$ cat src/rtl/eq_mac_scheduler.sv
// Three-band FIR equaliser that time-shares one multiply-accumulate across all bands.
// Each accepted sample is convolved with N_TAPS coefficients per band, one tap per cycle.
module eq_mac_scheduler #(
    parameter int unsigned WD_IN   = 24,
    parameter int unsigned CO_WD   = 24,
    parameter int unsigned N_TAPS  = 30,
    parameter int unsigned N_BANDS = 3
) (
    input  logic                                  clk,
    input  logic                                  reset_n,
    input  logic                                  sample_valid,
    input  logic signed [WD_IN-1:0]               sample_in,
    output logic                                  sample_ready,
    output logic [$clog2(N_BANDS*N_TAPS)-1:0]     coef_addr,
    input  logic signed [CO_WD-1:0]               coef_data,
    output logic signed [WD_IN-1:0]               band_data,
    output logic [$clog2(N_BANDS)-1:0]            band_idx,
    output logic                                  band_valid,
    output logic                                  busy,
    output logic                                  overrun
);

    localparam int unsigned AW    = $clog2(N_BANDS * N_TAPS);
    localparam int unsigned BW    = $clog2(N_BANDS);
    localparam int unsigned TW    = $clog2(N_TAPS);
    localparam int unsigned ACC_W = WD_IN + TW;
    localparam int unsigned PW    = WD_IN + CO_WD;

    typedef enum logic [1:0] {StIdle, StMac, StDrain, StOut} state_e;

    state_e                  state_q, state_d;
    logic signed [WD_IN-1:0] sbuf_q [N_TAPS];
    logic [TW-1:0]           wr_ptr_q, wr_ptr_d;
    logic [TW-1:0]           tap_q, tap_d;
    logic [TW-1:0]           rd_idx;
    logic [BW-1:0]           band_q, band_d;
    logic signed [ACC_W-1:0] acc_q, acc_d;
    logic signed [ACC_W-1:0] term;
    logic signed [WD_IN-1:0] samp_q, samp_d;
    logic signed [PW-1:0]    prod;
    logic [AW-1:0]           coef_addr_q, coef_addr_d;
    logic [WD_IN-1:0]        band_data_q, band_data_d;
    logic [WD_IN-1:0]        sat;
    logic [BW-1:0]           band_idx_q, band_idx_d;
    logic                    band_valid_q, band_valid_d;
    logic                    overrun_q, overrun_d;
    logic                    accept;

    assign sample_ready = (state_q == StIdle);
    assign busy         = (state_q != StIdle);
    assign accept       = sample_ready & sample_valid;
    assign coef_addr    = coef_addr_q;
    assign band_data    = band_data_q;
    assign band_idx     = band_idx_q;
    assign band_valid   = band_valid_q;
    assign overrun      = overrun_q;

    // Arithmetic shift floors the scaled product; the accumulator has headroom for N_TAPS terms.
    assign prod = PW'(samp_q) * PW'(coef_data);
    assign term = ACC_W'(prod >>> (CO_WD - 1));

    always_comb begin
        if (acc_q[ACC_W-1:WD_IN-1] == {(ACC_W-WD_IN+1){acc_q[ACC_W-1]}}) begin
            sat = acc_q[WD_IN-1:0];
        end else if (acc_q[ACC_W-1]) begin
            sat = {1'b1, {(WD_IN-1){1'b0}}};
        end else begin
            sat = {1'b0, {(WD_IN-1){1'b1}}};
        end
    end

    // Tap 0 is the newest sample, so taps walk backwards from the write pointer.
    assign rd_idx = (wr_ptr_q >= tap_q) ? (wr_ptr_q - tap_q)
                                        : TW'(32'(wr_ptr_q) + N_TAPS - 32'(tap_q));

    always_comb begin
        state_d      = state_q;
        wr_ptr_d     = wr_ptr_q;
        tap_d        = tap_q;
        band_d       = band_q;
        acc_d        = acc_q;
        samp_d       = samp_q;
        coef_addr_d  = coef_addr_q;
        band_data_d  = band_data_q;
        band_idx_d   = band_idx_q;
        band_valid_d = 1'b0;
        overrun_d    = overrun_q | (sample_valid & ~sample_ready);

        case (state_q)
            StIdle: begin
                if (sample_valid) begin
                    acc_d   = '0;
                    band_d  = '0;
                    tap_d   = '0;
                    state_d = StMac;
                end
            end
            StMac: begin
                coef_addr_d = AW'(32'(band_q) * N_TAPS + 32'(tap_q));
                samp_d      = sbuf_q[rd_idx];
                // Product of the previous issue lands one cycle later.
                if (tap_q != '0) begin
                    acc_d = acc_q + term;
                end
                if (tap_q == TW'(N_TAPS - 1)) begin
                    state_d = StDrain;
                end else begin
                    tap_d = tap_q + TW'(1);
                end
            end
            StDrain: begin
                acc_d   = acc_q + term;
                state_d = StOut;
            end
            StOut: begin
                band_valid_d = 1'b1;
                band_data_d  = sat;
                band_idx_d   = band_q;
                if (band_q == BW'(N_BANDS - 1)) begin
                    wr_ptr_d = (wr_ptr_q == TW'(N_TAPS - 1)) ? '0 : wr_ptr_q + TW'(1);
                    state_d  = StIdle;
                end else begin
                    band_d  = band_q + BW'(1);
                    tap_d   = '0;
                    acc_d   = '0;
                    state_d = StMac;
                end
            end
            default: state_d = StIdle;
        endcase
    end

    always_ff @(posedge clk) begin
        if (!reset_n) begin
            state_q      <= StIdle;
            wr_ptr_q     <= '0;
            tap_q        <= '0;
            band_q       <= '0;
            acc_q        <= '0;
            samp_q       <= '0;
            coef_addr_q  <= '0;
            band_data_q  <= '0;
            band_idx_q   <= '0;
            band_valid_q <= 1'b0;
            overrun_q    <= 1'b0;
        end else begin
            state_q      <= state_d;
            wr_ptr_q     <= wr_ptr_d;
            tap_q        <= tap_d;
            band_q       <= band_d;
            acc_q        <= acc_d;
            samp_q       <= samp_d;
            coef_addr_q  <= coef_addr_d;
            band_data_q  <= band_data_d;
            band_idx_q   <= band_idx_d;
            band_valid_q <= band_valid_d;
            overrun_q    <= overrun_d;
        end
    end

    always_ff @(posedge clk) begin
        if (!reset_n) begin
            for (int i = 0; i < int'(N_TAPS); i++) begin
                sbuf_q[i] <= '0;
            end
        end else if (accept) begin
            sbuf_q[wr_ptr_q] <= sample_in;
        end
    end

endmodule
$ cat config.mk
export PLATFORM = asap7
export DESIGN_NAME = eq_mac_scheduler
export DESIGN_NICKNAME = d
export VERILOG_FILES = /design/src/rtl/eq_mac_scheduler.sv
export SDC_FILE = /design/constraint.sdc
export NUM_CORES = 2
export LEC_CHECK = 0
export ABC_AREA = 1
export BUFFER_PORTS_ARGS = -buffer_cell BUFx2_ASAP7_75t_R
export CORE_UTILIZATION = 35
export CORNER = BC
export DETAILED_ROUTE_END_ITERATION = 8
export GPL_ROUTABILITY_DRIVEN = 0
export SYNTH_ARGS = -nofsm -noshare
export SYNTH_HDL_FRONTEND = slang
export SYNTH_SLANG_ARGS = --single-unit
$ cat constraint.sdc
# times in ps, capacitances in fF
create_clock -name clk -period 1010 [get_ports clk]
set_clock_uncertainty 10 [all_clocks]
set_input_delay 202 -clock clk [delete_from_list [all_inputs] [get_ports clk]]
set_output_delay 202 -clock clk [all_outputs]
set_load 5 [all_outputs]
==> impl_metrics.json <==
{
  "status": "finished, violations left",
  "violations": "slew limit",
  "worstMarginPinSlew_ps": 378,
  "min_path_cells": 1,
  "drtIter0Drc": 1687,
  "synth-seq-cells": 870,
  "yosys_warnings": 1,
  "final_cells": 8333,
  "drv_cap": 0,
  "slew_headroom": -0.180,
  "yosys.area_share.simple": 0.150,
  "start_util": 0.353,
  "viasPerCell": 8.09,
  "final_common_cell": "INVx1",
  "r2r_cells": 34,
  "dpl.hpwl_um": 16700,
  "area_delta_synth_final_pct": 2.54,
  "grtUsageTotal": 0.0996,
  "syn_avg_cell_area_um2": 0.115,
  "ios": 88,
  "nets": 8342,
  "path_depth": 40,
  "fin_ws_ps": 48.8,
  "cts-buffers-inserted": 44,
  "fillerInstances": 12287,
  "synth_xor_area_frac": 0.0392,
  "gr-total-overflow": 0,
  "critPathMaxFanout": 8,
  "path_common_cell": "INVx1",
  "min_path_type": "flip-flop to flip-flop",
  "cp_data_required_time_ps": 1055,
  "grt_pass1_wl_um": 35800,
  "die_y_um": 53.4,
  "multi_input_area_um2": 537,
  "row_count": 189,
  "synth_area_um2": 924,
  "dp_cells": 8245,
  "stdcell_area_um2": 947,
  "setup-tns-final_ps": 0,
  "final_cell_mix": "INVx1, DFFHQNx1, AO32x1, AO21x1, NOR2x1",
  "post_synth_fa_ha_maj_area_fraction": 0.125,
  "rsz0062_at_grt": "no",
  "place_ws_ps": -16.9,
  "timing.fmax_mhz": 1040,
  "cts_tree": "built",
  "cts_sinks": 870,
  "hold_viol_final": 0,
  "h-tree-depth": 2,
  "timing.final.crit_share": 0.952,
  "wl_per_cell_um": 2.89,
  "ys_seq_area_frac": 0.275,
  "critical_path.top_delay_family": "adder cells",
  "antenna_left": 0,
  "vias": 67391,
  "first_pass_iters": 4,
  "cts_resized": 0,
  "drive_gt1_frac": 0.139,
  "grt_max_degree": 126,
  "clk_pin_slew_ps": 15,
  "postCtsSetupRepairBufs": 0,
  "clock_path_buffers": 3,
  "regArea_um2": 254,
  "fp.dieW_um": 53.4,
  "synth_comb_area_leader": "compound AO/OA/AOI/OAI gates",
  "startpoint_type": "input port",
  "synthFlopType": "DFFHQNx1",
  "dieArea_um2": 2850,
  "ctsRootBufferMaster": "BUFx16f",
  "drt_wl_total_um": 24100,
  "synthCells": 8049,
  "cp_slowest_cell": "FAx1",
  "finalCriticalPeriod_ps": 961,
  "io_buffers": 87,
  "diodes": 0,
  "yosysUniqueCellTypes": 49,
  "async_flop_share": 0,
  "setup_violations": 0,
  "drc_errors": 0,
  "arrival_ps": 1006,
  "coreArea_um2": 2620,
  "grt_pass1_vias": 61109,
  "cpPeakStageDelay_ps": 56,
  "end_kind": "flip-flop",
  "cts_hold_buf": 0,
  "critPathBufInv": 12,
  "placed_area_um2": 919,
  "crit_type": "input port to flip-flop",
  "clk_latency_ps": 81,
  "report.final.slew_viol_count": 28,
  "synth_compound_area_frac": 0.267,
  "synth_nets": 8660
}
## path summary, 6_finish.rpt
path	from	to	slack [ps]
setup reg to reg	samp_q[21]$_SDFFE_PN0P_	acc_q[28]$_SDFFE_PN0P_	91
hold / removal	coef_addr[2]$_SDFFE_PN0P_	coef_addr[2]$_SDFFE_PN0P_	26
hold reg to reg	coef_addr[2]$_SDFFE_PN0P_	coef_addr[2]$_SDFFE_PN0P_	26
setup / recovery	coef_data[3]	acc_q[28]$_SDFFE_PN0P_	49
## worst register-to-register path: cells and delay by family (launching register included)
family,cells,stage delay (ps)
simple gates,10,164
xor+xnor,2,69
compound gates,6,91
buf+inv,9,194
fa+ha+maj,7,295
flops,1,83
## logic make-up (layout without fill, tap and decap cells)
kind of cell	count (synthesis)	count (layout)
flops	870	870
simple gates	1509	1509
buf+inv	2583	2298
xor+xnor	225	225
compound gates	2291	2291
fa+ha+maj	571	571
## Yosys cell counts, types with 9 or more instances
master	count	area [um2]
OA21x2	166	16.9
AND3x1	198	17.3
OAI21x1	375	43.7
XNOR2x2	22	3.53
AO32x1	759	88.5
AND2x2	209	18.3
AOI221x1	30	6.12
NAND2x1	308	26.9
OR2x2	19	1.66
XOR2x2	197	31.6
NOR2x2	16	2.33
AOI21x1	201	23.4
BUFx2	612	44.6
NAND2x2	25	3.65
FAx1	560	114
INVx2	21	1.22
NOR2x1	673	58.9
BUFx3	9	0.787
AO21x1	734	64.2
NAND3x1	35	5.61
INVx1	1920	84.0
MAJx2	11	1.44
DFFHQNx1	870	254
## through the flow
step / hold slack, ps / util
after floorplan: 25.1 / -
after global placement: 26.5 / 0.350
after detailed placement: 26.5 / 0.351
after CTS: 26.7 / 0.361
after global routing: 27.4 / 0.362
final: 26.4 / 0.362
## layer usage
metal | global-route usage | up-vias | routed length, um
M1 | - | 24008 | -
M2 | 0.233 | 38627 | 8510
M3 | 0.213 | 4475 | 12300
M4 | 0.0191 | 275 | 2710
M5 | 0.0155 | 6 | 579
M6 | 0 | 0 | 8
M7 | 0 | - | 0
## flip-flops by register name, summed over array words and instances, names as in the netlist
| name | flops |
|---|---|
| acc_q | 29 |
| band_data | 24 |
| band_idx | 2 |
| band_q | 2 |
| band_valid | 1 |
| coef_addr | 7 |
| overrun | 1 |
| samp_q | 24 |
| sbuf_q | 768 |
| state_q | 2 |
| tap_q | 5 |
| wr_ptr_q | 5 |
## cell type report
type                            instances  share of cell area
Clock inverter                         14             0.00339
Sequential cell                       870               0.268
Timing Repair Buffer                  269              0.0286
Multi-Input combinational cell       4596               0.568
Clock buffer                           65              0.0243
Inverter                             1950              0.0909
Tap cell                              569              0.0175
Power is left out: the tool's default activity adds up to more than one toggle a clock period on the data nets, which glitch-free logic cannot reach.
